This design was run with modified .lib files in place of the original ASAP7 PDK's. Gate delays, capacitances and power were changed (see the excerpt below), so these are not the results of the original ASAP7. The PDK's .lef, .gds and wire RC files are unchanged.

--- config.mk ---
export PLATFORM = asap7
export DESIGN_NAME = load_ext_pipe_flat
export DESIGN_NICKNAME = d
export VERILOG_FILES = /design/src/rtl/load_ext_if.sv /design/src/rtl/load_ext_pipe.sv /design/src/flat_wrapper.sv
export SDC_FILE = /design/constraint.sdc
export NUM_CORES = 1
export LEC_CHECK = 0
export BUFFER_PORTS_ARGS = -buffer_cell BUFx2_ASAP7_75t_R
export CORE_MARGIN = 3
export CORE_UTILIZATION = 50
export CORNER = WC
export CTS_BUF_LIST = BUFx4_ASAP7_75t_R BUFx8_ASAP7_75t_R
export DETAILED_ROUTE_END_ITERATION = 7
export GPL_ROUTABILITY_DRIVEN = 0
export GPL_TIMING_DRIVEN = 0
export HOLD_SLACK_MARGIN = 10.0
export MAX_ROUTING_LAYER = M5
export PLACE_DENSITY = 0.91
export SYNTH_ARGS = -nofsm -noshare
export SYNTH_HDL_FRONTEND = slang
export SYNTH_SLANG_ARGS = --single-unit
export TNS_END_PERCENT = 20
export WC_NLDM_LIB_FILES = /design/modified/asap7sc7p5t_AO_RVT_SS_nldm_211120.lib /design/modified/asap7sc7p5t_INVBUF_RVT_SS_nldm_220122.lib /design/modified/asap7sc7p5t_OA_RVT_SS_nldm_211120.lib /design/modified/asap7sc7p5t_SIMPLE_RVT_SS_nldm_211120.lib /design/modified/asap7sc7p5t_SEQ_RVT_SS_nldm_220123.lib
--- constraint.sdc ---
# times in ps, capacitances in fF
create_clock -name clk -period 580 [get_ports clk]
set_clock_uncertainty 20 [all_clocks]
set_input_delay 116 -clock clk [delete_from_list [all_inputs] [get_ports clk]]
set_output_delay 116 -clock clk [all_outputs]
set_load 1 [all_outputs]
--- src/rtl/load_ext_if.sv ---
// Bundle of the load request, data-memory, device and response signals
// around the load extension pipe. The load unit uses the master view and
// its environment (request source, memory, device, consumer) the slave view.
interface load_ext_if;
  logic        req_valid;
  logic        req_ready;
  logic [31:0] req_addr;
  logic [2:0]  req_op;
  logic        mem_re;
  logic [31:0] mem_addr;
  logic [31:0] mem_rdata;
  logic        dev_req;
  logic [31:0] dev_addr;
  logic        dev_ack;
  logic [31:0] dev_rdata;
  logic        rsp_valid;
  logic        rsp_ready;
  logic [31:0] rsp_data;
  logic        rsp_adel;
  logic        rsp_tmo;

  modport master (
    input  req_valid, req_addr, req_op, mem_rdata, dev_ack, dev_rdata, rsp_ready,
    output req_ready, mem_re, mem_addr, dev_req, dev_addr,
           rsp_valid, rsp_data, rsp_adel, rsp_tmo
  );

  modport slave (
    output req_valid, req_addr, req_op, mem_rdata, dev_ack, dev_rdata, rsp_ready,
    input  req_ready, mem_re, mem_addr, dev_req, dev_addr,
           rsp_valid, rsp_data, rsp_adel, rsp_tmo
  );
endinterface

--- src/rtl/load_ext_pipe.sv ---
// Load unit: accepts one load at a time, reads either the data memory
// (fixed one-cycle latency) or a memory-mapped device (handshake with a
// bounded wait), extends the selected lane and holds the result until the
// consumer takes it. Address/op errors are answered without any access.
module load_ext_pipe #(
  parameter logic [31:0] DEV_BASE  = 32'h0000_7F00,
  parameter logic [31:0] DEV_LIMIT = 32'h0000_7F1B,
  parameter int          TIMEOUT   = 15
) (
  input logic       clk,
  input logic       rst_n,
  load_ext_if.master bus
);

  typedef enum logic [1:0] {IDLE, MEM, DEV, RESP} state_t;

  localparam logic [2:0] OP_LW  = 3'd0;
  localparam logic [2:0] OP_LBU = 3'd1;
  localparam logic [2:0] OP_LB  = 3'd2;
  localparam logic [2:0] OP_LHU = 3'd3;
  localparam logic [2:0] OP_LH  = 3'd4;
  // Last value of the wait counter before giving up on the device.
  localparam logic [7:0] CNT_LAST = 8'(TIMEOUT - 1);

  state_t      state_reg, state_next;
  logic [2:0]  op_reg, op_next;
  logic [1:0]  lane_reg, lane_next;
  logic [7:0]  cnt_reg, cnt_next;
  logic [31:0] data_reg, data_next;
  logic        adel_reg, adel_next;
  logic        tmo_reg, tmo_next;
  logic [31:0] dev_addr_reg, dev_addr_next;

  logic        req_ready_c, mem_re_c, dev_req_c, rsp_valid_c;
  logic [31:0] mem_addr_c;
  logic        dev_hit, addr_err;

  // Select the byte/halfword lane and extend it according to the op.
  function automatic logic [31:0] extend(input logic [2:0] op, input logic [1:0] lane,
                                         input logic [31:0] w);
    logic [7:0]  b;
    logic [15:0] h;
    logic [31:0] r;
    case (lane)
      2'd0:    b = w[7:0];
      2'd1:    b = w[15:8];
      2'd2:    b = w[23:16];
      default: b = w[31:24];
    endcase
    h = lane[1] ? w[31:16] : w[15:0];
    case (op)
      OP_LBU:  r = {24'd0, b};
      OP_LB:   r = {{24{b[7]}}, b};
      OP_LHU:  r = {16'd0, h};
      OP_LH:   r = {{16{h[15]}}, h};
      default: r = w;
    endcase
    return r;
  endfunction

  // Classify the incoming request: device window hit and alignment/op errors.
  always_comb begin
    dev_hit  = (bus.req_addr >= DEV_BASE) && (bus.req_addr <= DEV_LIMIT);
    addr_err = (bus.req_op > OP_LH)
            || (((bus.req_op == OP_LHU) || (bus.req_op == OP_LH)) && bus.req_addr[0])
            || ((bus.req_op == OP_LW) && (bus.req_addr[1:0] != 2'b00))
            || (dev_hit && (bus.req_op != OP_LW));
  end

  // State register and all datapath registers; reset clears everything at once.
  always_ff @(posedge clk or negedge rst_n) begin
    if (!rst_n) begin
      state_reg    <= IDLE;
      op_reg       <= 3'd0;
      lane_reg     <= 2'd0;
      cnt_reg      <= 8'd0;
      data_reg     <= 32'd0;
      adel_reg     <= 1'b0;
      tmo_reg      <= 1'b0;
      dev_addr_reg <= 32'd0;
    end else begin
      state_reg    <= state_next;
      op_reg       <= op_next;
      lane_reg     <= lane_next;
      cnt_reg      <= cnt_next;
      data_reg     <= data_next;
      adel_reg     <= adel_next;
      tmo_reg      <= tmo_next;
      dev_addr_reg <= dev_addr_next;
    end
  end

  // Next-state, datapath updates and strobes for each phase of a load.
  always_comb begin
    state_next    = state_reg;
    op_next       = op_reg;
    lane_next     = lane_reg;
    cnt_next      = cnt_reg;
    data_next     = data_reg;
    adel_next     = adel_reg;
    tmo_next      = tmo_reg;
    dev_addr_next = dev_addr_reg;
    req_ready_c   = 1'b0;
    mem_re_c      = 1'b0;
    mem_addr_c    = 32'd0;
    dev_req_c     = 1'b0;
    rsp_valid_c   = 1'b0;
    case (state_reg)
      IDLE: begin
        // Held in IDLE by reset, so ready only once reset is released.
        req_ready_c = rst_n;
        if (rst_n && bus.req_valid) begin
          op_next   = bus.req_op;
          lane_next = bus.req_addr[1:0];
          adel_next = 1'b0;
          tmo_next  = 1'b0;
          if (addr_err) begin
            adel_next  = 1'b1;
            data_next  = 32'd0;
            state_next = RESP;
          end else if (dev_hit) begin
            cnt_next      = 8'd0;
            dev_addr_next = bus.req_addr;
            state_next    = DEV;
          end else begin
            mem_re_c   = 1'b1;
            mem_addr_c = {bus.req_addr[31:2], 2'b00};
            state_next = MEM;
          end
        end
      end
      MEM: begin
        data_next  = extend(op_reg, lane_reg, bus.mem_rdata);
        state_next = RESP;
      end
      DEV: begin
        dev_req_c = 1'b1;
        // An ack arriving on the final wait cycle still counts as success.
        if (bus.dev_ack) begin
          data_next  = bus.dev_rdata;
          state_next = RESP;
        end else if (cnt_reg == CNT_LAST) begin
          tmo_next   = 1'b1;
          data_next  = 32'd0;
          state_next = RESP;
        end else begin
          cnt_next = cnt_reg + 8'd1;
        end
      end
      default: begin
        rsp_valid_c = 1'b1;
        if (bus.rsp_ready) state_next = IDLE;
      end
    endcase
  end

  assign bus.req_ready = req_ready_c;
  assign bus.mem_re    = mem_re_c;
  assign bus.mem_addr  = mem_addr_c;
  assign bus.dev_req   = dev_req_c;
  assign bus.dev_addr  = dev_req_c ? dev_addr_reg : 32'd0;
  assign bus.rsp_valid = rsp_valid_c;
  assign bus.rsp_data  = data_reg;
  assign bus.rsp_adel  = adel_reg;
  assign bus.rsp_tmo   = tmo_reg;

endmodule

--- src/flat_wrapper.sv ---
// flat-port wrapper written by rule: the top's interface ports become plain ports
module load_ext_pipe_flat 
#(
  parameter logic [31:0] DEV_BASE  = 32'h0000_7F00,
  parameter logic [31:0] DEV_LIMIT = 32'h0000_7F1B,
  parameter int          TIMEOUT   = 15
)
  (clk, rst_n, bus_req_valid, bus_req_addr, bus_req_op, bus_mem_rdata, bus_dev_ack, bus_dev_rdata, bus_rsp_ready, bus_req_ready, bus_mem_re, bus_mem_addr, bus_dev_req, bus_dev_addr, bus_rsp_valid, bus_rsp_data, bus_rsp_adel, bus_rsp_tmo);
  load_ext_if bus_i ();
  input logic clk;
  input logic rst_n;
  input wire logic [$bits(bus_i.req_valid)-1:0] bus_req_valid;
  input wire logic [$bits(bus_i.req_addr)-1:0] bus_req_addr;
  input wire logic [$bits(bus_i.req_op)-1:0] bus_req_op;
  input wire logic [$bits(bus_i.mem_rdata)-1:0] bus_mem_rdata;
  input wire logic [$bits(bus_i.dev_ack)-1:0] bus_dev_ack;
  input wire logic [$bits(bus_i.dev_rdata)-1:0] bus_dev_rdata;
  input wire logic [$bits(bus_i.rsp_ready)-1:0] bus_rsp_ready;
  output wire logic [$bits(bus_i.req_ready)-1:0] bus_req_ready;
  output wire logic [$bits(bus_i.mem_re)-1:0] bus_mem_re;
  output wire logic [$bits(bus_i.mem_addr)-1:0] bus_mem_addr;
  output wire logic [$bits(bus_i.dev_req)-1:0] bus_dev_req;
  output wire logic [$bits(bus_i.dev_addr)-1:0] bus_dev_addr;
  output wire logic [$bits(bus_i.rsp_valid)-1:0] bus_rsp_valid;
  output wire logic [$bits(bus_i.rsp_data)-1:0] bus_rsp_data;
  output wire logic [$bits(bus_i.rsp_adel)-1:0] bus_rsp_adel;
  output wire logic [$bits(bus_i.rsp_tmo)-1:0] bus_rsp_tmo;
  assign bus_i.req_valid = bus_req_valid;
  assign bus_i.req_addr = bus_req_addr;
  assign bus_i.req_op = bus_req_op;
  assign bus_i.mem_rdata = bus_mem_rdata;
  assign bus_i.dev_ack = bus_dev_ack;
  assign bus_i.dev_rdata = bus_dev_rdata;
  assign bus_i.rsp_ready = bus_rsp_ready;
  assign bus_req_ready = bus_i.req_ready;
  assign bus_mem_re = bus_i.mem_re;
  assign bus_mem_addr = bus_i.mem_addr;
  assign bus_dev_req = bus_i.dev_req;
  assign bus_dev_addr = bus_i.dev_addr;
  assign bus_rsp_valid = bus_i.rsp_valid;
  assign bus_rsp_data = bus_i.rsp_data;
  assign bus_rsp_adel = bus_i.rsp_adel;
  assign bus_rsp_tmo = bus_i.rsp_tmo;
  load_ext_pipe #(.DEV_BASE(DEV_BASE), .DEV_LIMIT(DEV_LIMIT), .TIMEOUT(TIMEOUT)) u_core (.clk(clk), .rst_n(rst_n), .bus(bus_i));
endmodule
--- asap7_excerpts/config.mk ---
# Excerpt of asap7/config.mk
# The design's config.mk overrides what is set with ?=.
export DONT_USE_CELLS          = *x1p*_ASAP7* *xp*_ASAP7*
export DONT_USE_CELLS          += SDF* ICG*
export IO_PLACER_H             ?= M4
export IO_PLACER_V             ?= M5
export PLACE_DENSITY ?= 0.60
export MIN_ROUTING_LAYER       ?= M2
export MIN_CLK_ROUTING_LAYER   ?= M4
export MAX_ROUTING_LAYER       ?= M7
--- asap7_excerpts/tech.lef ---
# Excerpt of asap7/lef/asap7_tech_1x_201209.lef
LAYER M2
  TYPE ROUTING ;
  DIRECTION HORIZONTAL ;
  WIDTH 0.018 ;
  PITCH 0.045 0.036 ;
END M2
LAYER M3
  TYPE ROUTING ;
  DIRECTION VERTICAL ;
  PITCH 0.036 ;
  WIDTH 0.018 ;
END M3
LAYER M4
  TYPE ROUTING ;
  DIRECTION HORIZONTAL ;
  PITCH 0.048 ;
  WIDTH 0.024 ;
END M4
LAYER M5
  TYPE ROUTING ;
  DIRECTION VERTICAL ;
  PITCH 0.048 ;
  WIDTH 0.024 ;
END M5
LAYER M6
  TYPE ROUTING ;
  DIRECTION HORIZONTAL ;
  PITCH 0.064 ;
  WIDTH 0.032 ;
END M6
LAYER M7
  TYPE ROUTING ;
  DIRECTION VERTICAL ;
  PITCH 0.064 ;
  WIDTH 0.032 ;
  TYPE ROUTING ;
  DIRECTION VERTICAL ;
END M7
# Excerpt of asap7/lef/asap7sc7p5t_28_R_1x_220121a.lef
SITE asap7sc7p5t
  CLASS CORE ;
  SIZE 0.054 BY 0.270 ;
END asap7sc7p5t
--- asap7_excerpts/setRC.tcl ---
# Excerpt of asap7/setRC.tcl
# Resistance in kohm and capacitance in fF, per um of wire. Final timing uses extracted values instead.
set_layer_rc -layer M2 -resistance 4.62311E-02 -capacitance 1.84542E-01
set_layer_rc -layer M3 -resistance 3.63251E-02 -capacitance 1.53955E-01
set_layer_rc -layer M4 -resistance 2.03083E-02 -capacitance 1.89434E-01
set_layer_rc -layer M5 -resistance 1.93005E-02 -capacitance 1.71593E-01
set_layer_rc -layer M6 -resistance 1.18619E-02 -capacitance 1.76146E-01
set_layer_rc -layer M7 -resistance 1.25311E-02 -capacitance 1.47030E-01
set_wire_rc -signal -resistance 3.23151E-02 -capacitance 1.73323E-01
set_wire_rc -clock -resistance 5.13971E-02 -capacitance 1.44549E-01
--- asap7_excerpts/modified/cells.lib ---
/* modified .lib: these are not the original PDK's values */
/* Excerpt of the modified library that the flow read. It holds, for a selection of cell families,
   the type with the most instances after synthesis of run 1. It also covers part of the worst setup
   path after synthesis of run 1. Some of that path's arcs have their delay table, with only the
   index points near the path's slews and loads. Further tables are examples, with their first few
   index points only. Units and nominal conditions, the same in each file, are given once. Other
   cells, attributes and tables are omitted. */
/* /design/modified/asap7sc7p5t_AO_RVT_SS_nldm_211120.lib (modified) */
library (asap7sc7p5t_AO_RVT_SS_nldm_211120) {
  delay_model : table_lookup;
  capacitive_load_unit (1,ff);
  leakage_power_unit : "1pW";
  time_unit : "1ps";
  voltage_unit : "1V";
  nom_voltage : 0.63;
  lu_table_template (delay_template_7x7_x1) {
    variable_1 : input_net_transition;
    variable_2 : total_output_net_capacitance;
  }
  cell (AO21x1_ASAP7_75t_R) {
    area : 0.08748;
    leakage_power () {
      value : 1451.97;
    }
    pin (Y) {
      direction : output;
      function : "(A1 * A2) + (B)";
      max_capacitance : 46.08;
      timing () {
        related_pin : "A1";
        timing_sense : positive_unate;
        timing_type : combinational;
        cell_rise (delay_template_7x7_x1) {
          index_1 ("5, 10, 20");
          index_2 ("0.72, 1.44, 2.88");
          values ( \
            "23.7945, 28.8578, 38.1864", \
            "25.0121, 30.0784, 39.4057", \
            "27.3672, 32.4004, 41.7308" \
          );
        }
      }
    }
    pin (A1) {
      direction : input;
      capacitance : 0.622552;
    }
    pin (A2) {
      direction : input;
      capacitance : 0.639185;
    }
    pin (B) {
      direction : input;
      capacitance : 0.640261;
    }
  }
}
/* /design/modified/asap7sc7p5t_INVBUF_RVT_SS_nldm_220122.lib (modified) */
library (asap7sc7p5t_INVBUF_RVT_SS_nldm_211120) {
  lu_table_template (delay_template_7x7_x1) {
    variable_1 : input_net_transition;
    variable_2 : total_output_net_capacitance;
  }
  cell (BUFx2_ASAP7_75t_R) {
    area : 0.0729;
    leakage_power () {
      value : 1867.04;
    }
    pin (Y) {
      direction : output;
      function : "A";
      max_capacitance : 92.16;
      timing () {
        related_pin : "A";
        timing_sense : positive_unate;
        timing_type : combinational;
        cell_fall (delay_template_7x7_x1) {
          index_1 ("5, 10, 20");
          index_2 ("2.88, 5.76, 11.52");
          values ( \
            "19.4024, 24.1421, 32.8192", \
            "20.3846, 25.1311, 33.817", \
            "22.5642, 27.3043, 36.0055" \
          );
        }
      }
    }
    pin (A) {
      direction : input;
      capacitance : 0.592605;
    }
  }
  cell (INVx1_ASAP7_75t_R) {
    area : 0.04374;
    leakage_power () {
      value : 841.518;
    }
    pin (Y) {
      direction : output;
      function : "!A";
      max_capacitance : 46.08;
      timing () {
        related_pin : "A";
        timing_sense : negative_unate;
        timing_type : combinational;
        cell_rise (delay_template_7x7_x1) {
          index_1 ("5, 10");
          index_2 ("0.72, 1.44, 2.88");
          values ( \
            "10.4328, 15.3545, 25.0726", \
            "12.2908, 17.2464, 26.9757" \
          );
        }
      }
    }
    pin (A) {
      direction : input;
      capacitance : 0.810272;
    }
  }
}
/* /design/modified/asap7sc7p5t_OA_RVT_SS_nldm_211120.lib (modified) */
library (asap7sc7p5t_OA_RVT_SS_nldm_211120) {
  lu_table_template (delay_template_7x7_x1) {
    variable_1 : input_net_transition;
    variable_2 : total_output_net_capacitance;
  }
  cell (OA21x2_ASAP7_75t_R) {
    area : 0.10206;
    leakage_power () {
      value : 3943.17;
    }
    pin (Y) {
      direction : output;
      function : "(A1 * B) + (A2 * B)";
      max_capacitance : 92.16;
      timing () {
        related_pin : "A1";
        timing_sense : positive_unate;
        timing_type : combinational;
        cell_rise (delay_template_7x7_x1) {
          index_1 ("5, 10");
          index_2 ("1.44, 2.88");
          values ( \
            "27.1776, 32.3995", \
            "28.5556, 33.7847" \
          );
        }
      }
    }
    pin (A1) {
      direction : input;
      capacitance : 0.574566;
    }
    pin (A2) {
      direction : input;
      capacitance : 0.608075;
    }
    pin (B) {
      direction : input;
      capacitance : 0.595401;
    }
  }
}
/* /design/modified/asap7sc7p5t_SIMPLE_RVT_SS_nldm_211120.lib (modified) */
library (asap7sc7p5t_SIMPLE_RVT_SS_nldm_211120) {
  lu_table_template (delay_template_7x7_x1) {
    variable_1 : input_net_transition;
    variable_2 : total_output_net_capacitance;
  }
  power_lut_template (power_template_7x7_x1) {
    variable_1 : input_transition_time;
    variable_2 : total_output_net_capacitance;
  }
  cell (AND2x2_ASAP7_75t_R) {
    area : 0.08748;
    leakage_power () {
      value : 2958.58;
    }
    pin (Y) {
      direction : output;
      function : "(A * B)";
      max_capacitance : 92.16;
      timing () {
        related_pin : "B";
        timing_sense : positive_unate;
        timing_type : combinational;
        cell_fall (delay_template_7x7_x1) {
          index_1 ("10, 20, 40");
          index_2 ("1.44, 2.88");
          values ( \
            "18.6827, 21.5987", \
            "20.8993, 23.8138", \
            "25.3641, 28.2252" \
          );
        }
      }
      internal_power () {
        related_pin : "B";
        rise_power (power_template_7x7_x1) {
          index_1 ("5, 10, 20");
          index_2 ("1.44, 2.88");
          values ( \
            "0.12774, 0.133306", \
            "0.126178, 0.131375", \
            "0.122911, 0.127725" \
          );
        }
      }
    }
    pin (A) {
      direction : input;
      capacitance : 0.622019;
    }
    pin (B) {
      direction : input;
      capacitance : 0.681639;
    }
  }
  cell (AND4x1_ASAP7_75t_R) {
    area : 0.10206;
    pin (Y) {
      direction : output;
      function : "(A * B * C * D)";
      max_capacitance : 46.08;
      timing () {
        related_pin : "D";
        timing_sense : positive_unate;
        timing_type : combinational;
        cell_fall (delay_template_7x7_x1) {
          index_1 ("10, 20");
          index_2 ("1.44, 2.88");
          values ( \
            "18.2118, 22.8433", \
            "20.4173, 25.0411" \
          );
        }
      }
    }
    pin (A) {
      direction : input;
      capacitance : 0.768755;
    }
    pin (B) {
      direction : input;
      capacitance : 0.710208;
    }
    pin (C) {
      direction : input;
      capacitance : 0.70516;
    }
    pin (D) {
      direction : input;
      capacitance : 0.731809;
    }
  }
  cell (MAJx2_ASAP7_75t_R) {
    area : 0.13122;
    leakage_power () {
      value : 4170.51;
    }
    pin (Y) {
      direction : output;
      function : "(A * B) + (A * C) + (B * C)";
      max_capacitance : 92.16;
      timing () {
        related_pin : "A";
        timing_sense : positive_unate;
        timing_type : combinational;
        cell_rise (delay_template_7x7_x1) {
          index_1 ("5, 10");
          index_2 ("1.44, 2.88, 5.76");
          values ( \
            "22.8312, 27.0716, 34.4148", \
            "23.9295, 28.1581, 35.5103" \
          );
        }
      }
    }
    pin (A) {
      direction : input;
      capacitance : 0.528086;
    }
    pin (B) {
      direction : input;
      capacitance : 0.993918;
    }
    pin (C) {
      direction : input;
      capacitance : 0.83849;
    }
  }
  cell (NAND2x1_ASAP7_75t_R) {
    area : 0.08748;
    leakage_power () {
      value : 1081.09;
    }
    pin (Y) {
      direction : output;
      function : "(!A) + (!B)";
      max_capacitance : 46.08;
      timing () {
        related_pin : "A";
        timing_sense : negative_unate;
        timing_type : combinational;
        cell_rise (delay_template_7x7_x1) {
          index_1 ("5, 10");
          index_2 ("0.72, 1.44");
          values ( \
            "12.9827, 17.0994", \
            "14.4088, 18.5608" \
          );
        }
      }
    }
    pin (A) {
      direction : input;
      capacitance : 1.08213;
    }
    pin (B) {
      direction : input;
      capacitance : 1.0816;
    }
  }
  cell (NOR2x1_ASAP7_75t_R) {
    area : 0.08748;
    leakage_power () {
      value : 973.822;
    }
    pin (Y) {
      direction : output;
      function : "(!A * !B)";
      max_capacitance : 46.08;
      timing () {
        related_pin : "A";
        timing_sense : negative_unate;
        timing_type : combinational;
        cell_rise (delay_template_7x7_x1) {
          index_1 ("5, 10, 20");
          index_2 ("0.72, 1.44, 2.88");
          values ( \
            "11.853, 15.8056, 23.6245", \
            "13.2403, 17.2222, 25.0732", \
            "15.6419, 19.6535, 27.5523" \
          );
        }
      }
      internal_power () {
        related_pin : "B";
        rise_power (power_template_7x7_x1) {
          index_1 ("5, 10");
          index_2 ("0.72, 1.44, 2.88");
          values ( \
            "0.14146, 0.143519, 0.144649", \
            "0.137667, 0.140137, 0.142202" \
          );
        }
      }
    }
    pin (A) {
      direction : input;
      capacitance : 1.19406;
    }
    pin (B) {
      direction : input;
      capacitance : 1.21368;
    }
  }
  cell (OR2x2_ASAP7_75t_R) {
    area : 0.08748;
    leakage_power () {
      value : 2249.83;
    }
    pin (Y) {
      direction : output;
      function : "(A) + (B)";
      max_capacitance : 92.16;
    }
    pin (A) {
      direction : input;
      capacitance : 0.491955;
    }
    pin (B) {
      direction : input;
      capacitance : 0.506294;
    }
  }
  cell (OR4x1_ASAP7_75t_R) {
    area : 0.10206;
    pin (Y) {
      direction : output;
      function : "(A) + (B) + (C) + (D)";
      max_capacitance : 46.08;
      timing () {
        related_pin : "D";
        timing_sense : positive_unate;
        timing_type : combinational;
        cell_fall (delay_template_7x7_x1) {
          index_1 ("5, 10");
          index_2 ("0.72, 1.44");
          values ( \
            "46.0745, 51.1744", \
            "46.9072, 52.018" \
          );
        }
      }
    }
    pin (A) {
      direction : input;
      capacitance : 0.576148;
    }
    pin (B) {
      direction : input;
      capacitance : 0.530275;
    }
    pin (C) {
      direction : input;
      capacitance : 0.526087;
    }
    pin (D) {
      direction : input;
      capacitance : 0.545944;
    }
  }
  cell (OR5x1_ASAP7_75t_R) {
    area : 0.11664;
    pin (Y) {
      direction : output;
      function : "(A) + (B) + (C) + (D) + (E)";
      max_capacitance : 46.08;
      timing () {
        related_pin : "E";
        timing_sense : positive_unate;
        timing_type : combinational;
        cell_fall (delay_template_7x7_x1) {
          index_1 ("10, 20");
          index_2 ("0.72, 1.44");
          values ( \
            "58.1596, 63.9057", \
            "59.7079, 65.4437" \
          );
        }
      }
    }
    pin (A) {
      direction : input;
      capacitance : 0.50238;
    }
    pin (B) {
      direction : input;
      capacitance : 0.452129;
    }
    pin (C) {
      direction : input;
      capacitance : 0.450522;
    }
    pin (D) {
      direction : input;
      capacitance : 0.451853;
    }
    pin (E) {
      direction : input;
      capacitance : 0.490537;
    }
  }
  cell (TIEHIx1_ASAP7_75t_R) {
    area : 0.04374;
    leakage_power () {
      value : 0.993098;
    }
    pin (H) {
      direction : output;
      function : "1";
    }
  }
  cell (XNOR2x2_ASAP7_75t_R) {
    area : 0.16038;
    leakage_power () {
      value : 2951.96;
    }
    pin (Y) {
      direction : output;
      function : "(A * B) + (!A * !B)";
      max_capacitance : 92.16;
      timing () {
        related_pin : "A";
        timing_sense : positive_unate;
        timing_type : combinational;
        when : "B";
        cell_rise (delay_template_7x7_x1) {
          index_1 ("5, 10");
          index_2 ("1.44, 2.88");
          values ( \
            "20.6246, 24.4308", \
            "21.4805, 25.2881" \
          );
        }
      }
    }
    pin (A) {
      direction : input;
      capacitance : 1.0285;
    }
    pin (B) {
      direction : input;
      capacitance : 0.979022;
    }
  }
}
/* /design/modified/asap7sc7p5t_SEQ_RVT_SS_nldm_220123.lib (modified) */
library (asap7sc7p5t_SEQ_RVT_SS_nldm_220123) {
  lu_table_template (delay_template_7x7) {
    variable_1 : input_net_transition;
    variable_2 : total_output_net_capacitance;
  }
  power_lut_template (passive_power_template_7x1) {
    variable_1 : input_transition_time;
  }
  cell (DFFASRHQNx1_ASAP7_75t_R) {
    area : 0.37908;
    leakage_power () {
      value : 4725.18;
    }
    pin (QN) {
      direction : output;
      function : "IQN";
      max_capacitance : 46.08;
      timing () {
        related_pin : "CLK";
        timing_sense : non_unate;
        timing_type : rising_edge;
        cell_rise (delay_template_7x7) {
          index_1 ("5, 10, 20");
          index_2 ("0.72, 1.44");
          values ( \
            "85.2145, 94.4023", \
            "87.296, 96.5004", \
            "91.4977, 100.711" \
          );
        }
      }
    }
    pin (CLK) {
      direction : input;
      capacitance : 0.555497;
      internal_power () {
        when : "(!D * !RESETN * !SETN * !QN)";
        rise_power (passive_power_template_7x1) {
          index_1 ("5, 10");
          values ( \
            "0.127361, 0.126418" \
          );
        }
      }
    }
    pin (D) {
      direction : input;
      capacitance : 0.675598;
    }
    pin (RESETN) {
      direction : input;
      capacitance : 0.901152;
    }
    pin (SETN) {
      direction : input;
      capacitance : 1.3138;
    }
    ff (IQN,IQNN) {
      clear : "!SETN";
      clocked_on : "CLK";
      next_state : "!D";
      preset : "!RESETN";
    }
  }
}
The following results are with the modified .lib, not the original.
======== Word level (Yosys, flattened, before mapping) ========
Index checks and enable logic that the tools add are counted.
cells by class
  $add $sub $neg .......................... 1
  $mul .................................... 0
  divide/modulo/power cells ............... 0
  order comparisons ....................... 3
  equal/unequal tests ..................... 19
  shift operators ......................... 0
  mux-type cells .......................... 38
  bitwise logic cells ..................... 1
  reductions and logical operators ........ 24
operator list
  cell                  number
  $mux 32               9
  $pmux 32 s4           1
  $pmux 32 s3           1
  $mux 8                5
  $ge 32x15->1 const B  1
  $le 32x15->1 const B  1
  $pmux 8 s3            1
  $mux 16               1
  $pmux 8 s2            1
  $mux 2                6
  $reduce_and 4->1      3
  $mux 1                11
  $eq 3x2->1 const B    3
  $add 8x1->8 const B   1
  $eq 8x4->1 const B    1
  $ne 2x1->1 const B    4
  $eq 3x3->1 const B    2
  $ne 2x2->1 const B    3
  $pmux 2 s3            1
  $reduce_and 6->1      1
  $reduce_bool 3->1     2
  $logic_and 1x1->1     5
  $eq 2x1->1 const B    2
  $eq 2x2->1 const B    2
  other kinds (13)      18
storage, ports and cells
  flip-flop bits (word level) ............. 81
  bits in latches ......................... 0
  bits in writable memories ............... 0
  ROM bits ................................ 0
  output and inout bits ................... 102
  memories kept ........................... 0

======== Longest topological paths before layout ========
Gate-level depths: netlist of run 1.
  word-level depth ........................ 9
  gate-level depth with buffers ........... 9
  mapped depth without buffers ............ 6

======== Worst setup path after synthesis of run 1 ========
Ideal clock, no wire load.
  path kind ............................... input-to-output
  from .................................... in bus_req_addr[23]
  to ...................................... out bus_mem_addr[22]
  arrival time ............................ 404.8 ps
  data required time ...................... 444.0 ps
  path slack .............................. 39.2 ps
  stages on the path ...................... 7
  buffers on the path ..................... 1
  cell sequence ........................... OR4x1 -> OR5x1 -> OR5x1 -> OR2x2 -> AND4x1 -> BUFx2 -> AND2x2
between the ends
  longest elaborated chain between the ends .. 7
  elaborated cells on any way between the ends .. 9
  those cells by class .................... order compare: 2; mux: 4; reduce/logical: 3
ends and longest elaborated chain
  what                                                 RTL line              text
  start, declared                                      flat_wrapper.sv:13    input wire logic [$bits(bus_i.req_addr)-1:0] bus_req_addr;
  $ge 32x15->1 / $le 32x15->1 (equally long branches)  load_ext_pipe.sv:63   dev_hit = (bus.req_addr >= DEV_BASE) && (bus.req_addr <= DEV_LIMIT);
  $logic_and 1x1->1 (*)                                load_ext_pipe.sv:63
  $logic_and 1x1->1                                    load_ext_pipe.sv:67   || (dev_hit && (bus.req_op != OP_LW));
  $logic_or 1x1->1                                     load_ext_pipe.sv:67
  $mux 32 (*)                                          load_ext_pipe.sv:117  if (addr_err) begin
  $mux 32 (*)                                          load_ext_pipe.sv:112  if (rst_n && bus.req_valid) begin
  $mux 32 (*)                                          load_ext_pipe.sv:108  case (state_reg)
  end, declared                                        flat_wrapper.sv:21    output wire logic [$bits(bus_i.mem_addr)-1:0] bus_mem_addr;
Mark *: on every way between the ends. The rest lies on a longest branch, timed or not.

======== Worst setup path in the final report of run 1 ========
  from .................................... in bus_req_addr[23]
  to ...................................... out bus_mem_addr[19]
Same word-level chain as after synthesis.

======== Cells and area after synthesis of run 1, for the excerpt's cell types ========
cells by type
  library cell      number  area of all instances (µm²)
  DFFASRHQNx1       81      30.705
  AND2x2            72      6.299
  NOR2x1            60      5.249
  INVx1             60      2.624
  AO21x1            39      3.412
  BUFx2             29      2.114
  NAND2x1           21      1.837
  OA21x2            19      1.939
  OR2x2             10      0.875
  OR4x1             8       0.816
  AND4x1            5       0.510
  OR5x1             4       0.467
  XNOR2x2           1       0.160
  MAJx2             1       0.131
  TIEHIx1           1       0.044
  other types (19)  95      12.743
  all cells         506     69.926

======== Slew, load and delay along the worst setup path after synthesis of run 1 ========
Ideal clock, no wire load.
start of the path
  path kind ............................... input-to-output
  input arrival ........................... 116.0 ps
arc by arc
  library cell  pins    transitions   input slew (ps)  fanout  load (fF)  arc delay (ps)  output arrival (ps)
  OR4x1         D -> Y  fall -> fall  0.0              1       0.49       43.6            159.6
  OR5x1         E -> Y  fall -> fall  16.2             1       0.45       57.0            216.6
  OR5x1         D -> Y  fall -> fall  18.8             6       3.76       77.9            294.5
  OR2x2         B -> Y  fall -> fall  46.5             2       1.35       37.5            332.0
  AND4x1        D -> Y  fall -> fall  14.4             4       2.46       22.5            354.5
  BUFx2         A -> Y  fall -> fall  19.0             10      7.13       29.2            383.6
  AND2x2        B -> Y  fall -> fall  25.3             1       1.00       21.2            404.8
end of the path
  arrival time ............................ 404.8 ps
  data required time ...................... 444.0 ps
  path slack .............................. 39.2 ps

The following results are with the modified .lib, not the original.
==> metrics.cfg, run 1 <==
[clocking]
hold_buffers = 0
ctsResizeCount = 0
clock-sinks = 81
tritoncts = done
clk_latency_ps = 57
cts_max_path_buffers = 2
root_buffer = BUFx4
post-cts-setup-buffers = 1
cts_buffers = 9
ctsHtreeMaxLevel = 3
path_clk_slew_ps = 26

[route]
drt_first_pass_iters = 4
num_vias = 6181
drc_errors = 0
top_layer = M5
drtIter0Drc = 121
via_per_inst = 6.93
postRouteAntennaNets = 0
m4RoutedLength_microns = 350
drt-total-wl_microns = 2270
wl_m2_microns = 722
routedWlPerCell_microns = 2.55
dr_wl_m3_microns = 1010

[timing]
maxSlewHeadroom_pct = 64.9
period_share_pct = 96.4
final_hold_viol_count = 0
setup_viol = 0
fmax_mhz = 1790
whs_ps = 26.7
fin_crit_ps = 559
rsz0062_at_grt = no
setup_ws_ps = 20.8
slew_viol_final = 0
worstMarginPinSlew_ps = 112

[floorplan]
fp.dieW_microns = 17.8
coreArea_sq_um = 133
die_y_microns = 17.8
rows = 42
die-area_sq_um = 318
start_util_pct = 52.4
ios = 206

[yosys]
synth_top_area_cell = DFFASRHQNx1
yosysWarningCount = 1
synthFlopType = DFFASRHQNx1
yosysSeqAreaShare_pct = 43.9
synth_area_leaders = DFFASRHQNx1 44%, AND2x2 9.0%, NOR2x1 7.5%, AO221x1 6.3%, AO21x1 4.9%
syn_area_per_cell_sq_um = 0.138
ys_ff_latch = 81
synthArstFlopShare_pct = 100
synthTopCellsByCount = 81 x DFFASRHQNx1, 72 x AND2x2, 60 x INVx1, 60 x NOR2x1, 39 x AO21x1
synth_cell_types = 34
synth.top_cell.area_share_pct = 43.9
synth.most_common_cell = DFFASRHQNx1
synthesis.area_sq_um = 69.9
syn_inst = 506

[worst_setup_path]
worstSetupEndpointType = output port
critPathSlowestCell = OR5x1
max_stage_delay_ps = 58
crit_start = bus_req_addr[23]
crit_buf_inv = 3
reg2reg_slack_ps = 89
required_ps = 444
start_kind = primary input
critPathKind = in -> out
crit_path_frequent_cell = BUFx2
cp.arrival_ps = 423
critPathTopFamily = simple AND/OR/NAND/NOR gates
r2r-start = u_core.state_reg[0]$_DFFE_PN0P_
path_cells = BUFx2 -> OR4x1 -> OR5x1 -> OR5x1 -> OR2x2 -> AND4x1 -> BUFx2 -> AND2x2 -> BUFx2
crit_fanout = 10

[global_routing]
grt_usage_pct = 10.9
grt_pass1_wl_microns = 3300
grt-ovfl-total = 0
grt_max_degree = 32
grt_pass1_vias = 5763

[placed_design]
place_hpwl_microns = 1940
pre_cts_ws_ps = -11.7
port_buffers = 203
place_inst = 876

[final_layout]
antenna_cells = 0
drive_gt1_share_pct = 46.9
area_growth_pct = 32.8
num-fill-cells = 710
multi_input_area_sq_um = 34.0
num-nets-final = 908
seqCellArea_sq_um = 30.7
final_cell_count_no_fill = 892

[pwr]
power_density_mw_per_mm2 = 6920
power_leakage_uw = 1.12
vdd_drop_max_mv = 2.26

[worst_hold_path]
hold_path_class = in -> async

[run]
maxCapViolations = 0

[run_status]
status = finished, final reports clean

cell type report:
class	instances	share of cell area, %
buffer	32	2.69
clock buffer	10	1.10
inverter	60	2.83
sequential	81	33.1
timing repair buffer	206	16.7
tap	84	2.64
clock inverter	5	0.408
tie	83	3.91
multi-input combinational	331	36.6
worst paths after layout:
kind	endpoint	cells past startpoint
worst min-delay path	u_core.dev_addr_reg[29]$_DFFE_PN0P_	1
worst max register to register	u_core.bus.rsp_data[23]$_DFFE_PN0P_	9
worst min register to register	u_core.dev_addr_reg[10]$_DFFE_PN0P_	1
worst max-delay path	bus_mem_addr[19]	9
max in group asynchronous	u_core.cnt_reg[6]$_DFFE_PN0P_	3
min in group clk	u_core.state_reg[0]$_DFFE_PN0P_	2
per-stage QoR:
stage / total power [uW] / setup TNS (ps) / util [%] / instance area [sq um]
global placement: 557 / -1765 / 68.0 / 90.7
finish: 642 / 0 / 69.6 / 92.8
CTS: 645 / 0 / 69.6 / 92.8
detailed placement: 567 / -307 / 68.4 / 91.4
global route: 671 / 0 / 69.6 / 92.8
floorplan: 447 / 0 / - / 73.5
per-layer routing:
layer,vias to the layer above,GRT usage (%)
M5,0,4.27
M6,0,-
M3,494,15.8
M4,129,5.19
M7,-,-
M2,3308,15.8
M1,2250,-
worst register-to-register path, delay by kind of cell, from the launching register on:
family | cells | stage delay, ps
AND/OR/NAND/NOR | 3 | 144
buffers and inverters | 4 | 116
flip-flops | 1 | 93
AO/OA/AOI/OAI | 2 | 83
layout by cell type, fill, tap and decap left out, types with 5 or more instances in the layout:
cell	n
NAND2x1	21
NOR2x1	60
AO222x2	16
INVx1	60
AO21x1	39
OA21x2	19
AND3x1	11
DFFASRHQNx1	81
AND4x1	5
TIEHIx1	81
AO221x1	30
OR4x1	8
BUFx2	232
OR3x1	9
AND2x2	72
OAI21x1	6
OR2x2	10
BUFx4	10
cells by family after synthesis:
kind of cell	Yosys count	synth area share, %
AND/OR/NAND/NOR	204	26.3
AO/OA/AOI/OAI	124	21.7
buffers and inverters	92	7.32
flip-flops	81	43.9
XOR/XNOR	2	0.459
other	2	0.125
adder cells (fa/ha/maj)	1	0.188
power breakdown:
part | internal, uW | total [uW] | switching (uW) | leakage [uW]
sequential | 101 | 122 | 21.0 | 0.246
combinational | 200 | 442 | 241 | 0.849
clock | 23.9 | 77.6 | 53.7 | 0.0231
(Power assumes the default switching activity.)
==> run 2: changes to the inputs <==
--- a/config.mk
+++ b/config.mk
@@ -14,7 +14,6 @@
 export GPL_ROUTABILITY_DRIVEN = 0
 export GPL_TIMING_DRIVEN = 0
 export HOLD_SLACK_MARGIN = 10.0
-export MAX_ROUTING_LAYER = M5
 export PLACE_DENSITY = 0.91
 export SYNTH_ARGS = -nofsm -noshare
 export SYNTH_HDL_FRONTEND = slang
The following results are with the modified .lib, not the original.
==> run 2 against run 1 <==
Sequential power is essentially flat. Worst setup slack gained 0.39 ps. Routed wire length is essentially flat. Largest power group unchanged. Clock power is essentially flat. Largest cell class unchanged. Via count shrank 0.28%. Global-route usage shrank 2.5 points. Critical endpoint unchanged. First-iteration DRC count grew 18%. Count of clock-buffer cells in the layout is the same. Non-clock buffer count is the same. Sequential cell count is the same. Hold slack gained 1.3 ps. Combinational power is essentially flat.
==> metrics.cfg, run 2 (same netlist as run 1, synthesis figures left out) <==
[clocking]
path_clk_slew_ps = 26  ; about the same
clock-sinks = 81  ; unchanged
cts_max_path_buffers = 2  ; unchanged
root_buffer = BUFx4  ; unchanged
clk_latency_ps = 57  ; about the same
ctsHtreeMaxLevel = 3  ; unchanged
tritoncts = done  ; unchanged
cts_buffers = 9  ; unchanged

[final_layout]
num-fill-cells = 710  ; unchanged
antenna_cells = 0  ; unchanged
area_growth_pct = 32.8  ; unchanged
multi_input_area_sq_um = 34.0  ; unchanged
layout_common_cells = 232 x BUFx2, 81 x DFFASRHQNx1, 81 x TIEHIx1  ; unchanged
num-nets-final = 908  ; unchanged
final_cell_area_sq_um = 92.8  ; unchanged
seqCellArea_sq_um = 30.7  ; unchanged
final_common_cell = BUFx2  ; unchanged
final_cell_count_no_fill = 892  ; unchanged
drive_gt1_share_pct = 46.9  ; unchanged

[worst_setup_path]
start_kind = primary input  ; unchanged
cp.arrival_ps = 423  ; about the same
r2r-end = u_core.bus.rsp_data[12]$_DFFE_PN0P_  ; was u_core.bus.rsp_data[23]$_DFFE_PN0P_
critPathSlowestCell = OR5x1  ; unchanged
crit_fanout = 10  ; unchanged
path_cells = BUFx2 -> OR4x1 -> OR5x1 -> OR5x1 -> OR2x2 -> AND4x1 -> BUFx2 -> AND2x2 -> BUFx2  ; unchanged
reg2reg_slack_ps = 90  ; was 89 ps
ff2ff_path_depth = 6  ; was 9
max_stage_delay_ps = 58  ; about the same
critPathKind = in -> out  ; unchanged
crit_path_frequent_cell = BUFx2  ; unchanged
required_ps = 444  ; about the same
worstSetupEndpointType = output port  ; unchanged
r2r-start = u_core.op_reg[1]$_DFFE_PN0P_  ; was u_core.state_reg[0]$_DFFE_PN0P_

[timing]
maxSlewHeadroom_pct = 64.8  ; was 64.9%
setup_viol = 0  ; unchanged
rsz0062_at_grt = no  ; unchanged
period_share_pct = 96.3  ; was 96.4%
final_hold_viol_count = 0  ; unchanged
fin_setup_tns_ps = 0  ; unchanged
slew_viol_final = 0  ; unchanged
worstMarginPinSlew_ps = 113  ; was 112 ps
fmax_mhz = 1790  ; about the same
fin_crit_ps = 559  ; about the same

[global_routing]
grt_pass1_wl_microns = 3300  ; about the same
grt_max_degree = 32  ; unchanged
grt-ovfl-total = 0  ; unchanged
grt_pass1_vias = 5788  ; was 5763
grt_usage_pct = 8.32  ; was 10.9%

[worst_hold_path]
hold_path_class = in -> async  ; unchanged

[route]
routedWlPerCell_microns = 2.55  ; about the same
drc_errors = 0  ; unchanged
drt-total-wl_microns = 2270  ; about the same
drtIter0Drc = 143  ; was 121
drt_first_pass_iters = 4  ; unchanged
via_per_inst = 6.91  ; was 6.93
num_vias = 6164  ; was 6181
postRouteAntennaNets = 0  ; unchanged

[floorplan]
start_util_pct = 52.4  ; unchanged
fp.dieW_microns = 17.8  ; unchanged
rows = 42  ; unchanged
ios = 206  ; unchanged
die_y_microns = 17.8  ; unchanged
coreArea_sq_um = 133  ; unchanged
die-area_sq_um = 318  ; unchanged

[placed_design]
place_inst = 876  ; unchanged
placed_area_sq_um = 91.4  ; unchanged
place_hpwl_microns = 1940  ; unchanged
port_buffers = 203  ; unchanged

[run]
maxCapViolations = 0  ; unchanged

[pwr]
power_density_mw_per_mm2 = 6920  ; about the same
p_total_uw = 642  ; about the same
vdd_drop_max_mv = 2.25  ; was 2.26 mV
power_leakage_uw = 1.12  ; unchanged

[run_status]
status = finished, final reports clean  ; unchanged

[run 2: timing repair]
item,in CTS,in global routing
resized for setup,0,0
endpoints found under the hold margin,0,0
endpoints found under the setup margin,29,0
hold buffers,0,0
setup buffers,1,0
[run 2: layout make-up]
type,instances,area share [%]
clock inverter,5,0.408
multi-input combinational,331,36.6
tap,84,2.64
buffer,32,2.69
tie,83,3.91
timing repair buffer,206,16.7
clock buffer,10,1.10
sequential,81,33.1
inverter,60,2.83
[run 2: worst max-delay path by stage]
stage | startpoint | to | slack [ps] | cells past startpoint
2_1_floorplan | bus_req_addr[23] | bus_mem_addr[22] | 39 | 7
3_3_place_gp | rst_n | u_core.cnt_reg[5]$_DFFE_PN0P_ | -114 | 8
3_5_place_dp | bus_req_addr[16] | bus_mem_addr[19] | -12 | 9
4_1_cts | bus_req_addr[16] | bus_mem_addr[17] | 22 | 9
5_1_grt | bus_req_addr[23] | bus_mem_addr[13] | 12 | 9
6_report | bus_req_addr[23] | bus_mem_addr[19] | 21 | 9
[run 2: power by group]
group	internal (uW)	switching [uW]
Sequential	101	21.1
Clock	23.9	53.7
Combinational	200	241
Total	325	316
[run 2: routing by layer]
layer  track usage (%)  up-vias  wire length [microns]
M7                   0        -                      0
M6                   0        0                      0
M5                4.86        0                    201
M4                6.33      134                    408
M3                15.3      540                    993
M2                14.8     3240                    667
M1                   -     2250                      -
[run 2: critical path: cells and delay by family]
| kind | cells | cell delay [ps] |
|---|---|---|
| buffers and inverters | 3 | 65 |
| AND/OR/NAND/NOR | 6 | 239 |
[run 2: per-stage QoR]
step	util, %	hold slack, ps	setup slack, ps
global route	69.6	24.5	11.8
finish	69.6	28.0	21.2
global placement	68.0	75.5	-114
CTS	69.6	27.1	21.6
detailed placement	68.4	75.5	-11.6
floorplan	-	64.1	39.2
==> run 3: changes to the inputs <==
==> constraint.sdc (replaced) <==
# times in ps, capacitances in fF
create_clock -name clk -period 658 [get_ports clk]
set_clock_uncertainty 20 [all_clocks]
set_input_delay 131.6 -clock clk [delete_from_list [all_inputs] [get_ports clk]]
set_output_delay 131.6 -clock clk [all_outputs]
set_load 1 [all_outputs]
The following results are with the modified .lib, not the original.
==> run 3 against run 2 <==
Die area unchanged. Non-clock buffer count decreased by 1. Global-route usage about the same. First-iteration DRC count increased by 9.8%. Routed wire length decreased by 0.22%. Via count decreased by 0.52%. Utilization decreased by 0.055 points. Sequential power decreased by 11%. Clock power decreased by 12%. Total power decreased by 12%. Count of clock-buffer cells in the layout unchanged. Critical path type unchanged. Largest cell class unchanged. Highest routed layer unchanged.
==> metrics.cfg, run 3 (same netlist as run 1, synthesis figures left out) <==
[worst_setup_path]
path_cells = BUFx2 -> OR4x1 -> OR5x1 -> OR5x1 -> OR2x2 -> AND4x1 -> BUFx2 -> AND2x2 -> BUFx2  ; unchanged
crit_path_frequent_cell = BUFx2  ; unchanged
max_stage_delay_ps = 83  ; was 58 ps
cp.arrival_ps = 473  ; was 423 ps
critPathKind = in -> out  ; unchanged
critPathSlowestCell = OR5x1  ; unchanged
required_ps = 506  ; was 444 ps
worstSetupEndpointType = output port  ; unchanged
reg2reg_slack_ps = 168  ; was 90 ps
start_kind = primary input  ; unchanged
crit_fanout = 10  ; unchanged

[floorplan]
fp.dieW_microns = 17.8  ; unchanged
die-area_sq_um = 318  ; unchanged
rows = 42  ; unchanged
die_y_microns = 17.8  ; unchanged
coreArea_sq_um = 133  ; unchanged
ios = 206  ; unchanged
start_util_pct = 52.4  ; unchanged

[clocking]
clk_latency_ps = 57  ; about the same
clock-sinks = 81  ; unchanged
ctsResizeCount = 0  ; unchanged
root_buffer = BUFx4  ; unchanged
cts_max_path_buffers = 2  ; unchanged
tritoncts = done  ; unchanged
hold_buffers = 0  ; unchanged
post-cts-setup-buffers = 0  ; was 1
path_clk_slew_ps = 26  ; about the same
cts_buffers = 9  ; unchanged
ctsHtreeMaxLevel = 3  ; unchanged

[final_layout]
seqCellArea_sq_um = 30.7  ; unchanged
layout_common_cells = 231 x BUFx2, 81 x DFFASRHQNx1, 81 x TIEHIx1  ; was 232 x BUFx2, 81 x DFFASRHQNx1, 81 x TIEHIx1
final_cell_count_no_fill = 891  ; was 892
final_cell_area_sq_um = 92.8  ; about the same
num-fill-cells = 710  ; unchanged
final_common_cell = BUFx2  ; unchanged
multi_input_area_sq_um = 34.0  ; unchanged
drive_gt1_share_pct = 46.8  ; was 46.9%
area_growth_pct = 32.7  ; was 32.8%
antenna_cells = 0  ; unchanged
num-nets-final = 907  ; was 908

[route]
drc_errors = 0  ; unchanged
drt-total-wl_microns = 2270  ; about the same
via_per_inst = 6.88  ; was 6.91
routedWlPerCell_microns = 2.54  ; was 2.55 microns
num_vias = 6132  ; was 6164
postRouteAntennaNets = 0  ; unchanged
dr_wl_m3_microns = 992  ; was 993 microns
drtIter0Drc = 157  ; was 143
wl_m2_microns = 654  ; was 667 microns
m4RoutedLength_microns = 416  ; was 408 microns
drt_first_pass_iters = 4  ; unchanged

[timing]
period_share_pct = 95.0
fmax_mhz = 1600
final_hold_viol_count = 0  ; unchanged
slew_viol_final = 0  ; unchanged
rsz0062_at_grt = no  ; unchanged
fin_crit_ps = 625
maxSlewHeadroom_pct = 64.7  ; was 64.8%
setup_viol = 0  ; unchanged
worstMarginPinSlew_ps = 113  ; about the same

[global_routing]
grt_max_degree = 32  ; unchanged
use_m2_pct = 14.8  ; unchanged
grt_pass1_vias = 5785  ; was 5788
grt_pass1_wl_microns = 3300  ; about the same
busiest_layer = M3  ; unchanged
m3_usage_pct = 15.3  ; about the same
grt_usage_pct = 8.32  ; about the same
m4_usage_pct = 6.33  ; unchanged
grt-ovfl-total = 0  ; unchanged

[placed_design]
place_hpwl_microns = 1940  ; unchanged
place_inst = 876  ; unchanged
port_buffers = 203  ; unchanged
placed_area_sq_um = 91.4  ; unchanged

[pwr]
power_leakage_uw = 1.12  ; about the same
power_density_mw_per_mm2 = 6100  ; was 6920 mW/mm^2
vdd_drop_max_mv = 1.99  ; was 2.25 mV

[run_status]
status = finished, final reports clean  ; unchanged

[worst_hold_path]
hold_path_class = in -> async  ; unchanged

[run]
maxCapViolations = 0  ; unchanged

==> run 3: layout make-up <==
cell class | instances | share of cell area, %
clock inverters | 5 | 0.409
clock buffers | 10 | 1.10
inverters | 60 | 2.83
well taps | 84 | 2.64
multi-input cells | 331 | 36.7
flip-flops and latches | 81 | 33.1
plain buffers | 32 | 2.69
repair buffers | 205 | 16.7
tie cells | 83 | 3.91
==> run 3: power breakdown <==
group / switching, uW / internal, uW
Combinational: 212 / 177
Sequential: 18.6 / 89.2
Clock: 47.1 / 21.0
Total: 278 / 287
==> run 3: final timing paths <==
| check | to | depth (start not counted) | start |
|---|---|---|---|
| setup / recovery | bus_mem_addr[19] | 9 | bus_req_addr[23] |
| setup reg to reg | u_core.bus.rsp_data[12]$_DFFE_PN0P_ | 6 | u_core.op_reg[1]$_DFFE_PN0P_ |
| hold reg to reg | u_core.dev_addr_reg[10]$_DFFE_PN0P_ | 1 | u_core.dev_addr_reg[10]$_DFFE_PN0P_ |
| max in group asynchronous | u_core.cnt_reg[6]$_DFFE_PN0P_ | 3 | rst_n |
| min in group clk | u_core.state_reg[0]$_DFFE_PN0P_ | 2 | bus_rsp_ready |
| hold / removal | u_core.dev_addr_reg[23]$_DFFE_PN0P_ | 1 | rst_n |
==> run 3: per-stage QoR <==
stage / utilization [%] / setup TNS, ps / worst slack, ps / power [uW] / hold WS (ps)
floorplan: - / 0 / 86.0 / 394 / 72.6
global placement: 68.0 / -309 / -51.8 / 491 / 75.5
detailed placement: 68.4 / 0 / 35.2 / 500 / 75.5
CTS: 69.5 / 0 / 34.3 / 568 / 42.7
global route: 69.5 / 0 / 23.7 / 592 / 40.1
finish: 69.5 / 0 / 33.0 / 566 / 42.7
==> run 3: metal layers <==
metal	up-vias	part of all wire [%]
M7	-	0
M6	0	0
M5	0	8.9
M4	127	18
M3	532	44
M2	3225	29
M1	2248	-
==> run 3: critical path: cells and delay by family <==
| family | cells | cell delay (ps) |
|---|---|---|
| simple gates | 6 | 274 |
| buf+inv | 3 | 65 |
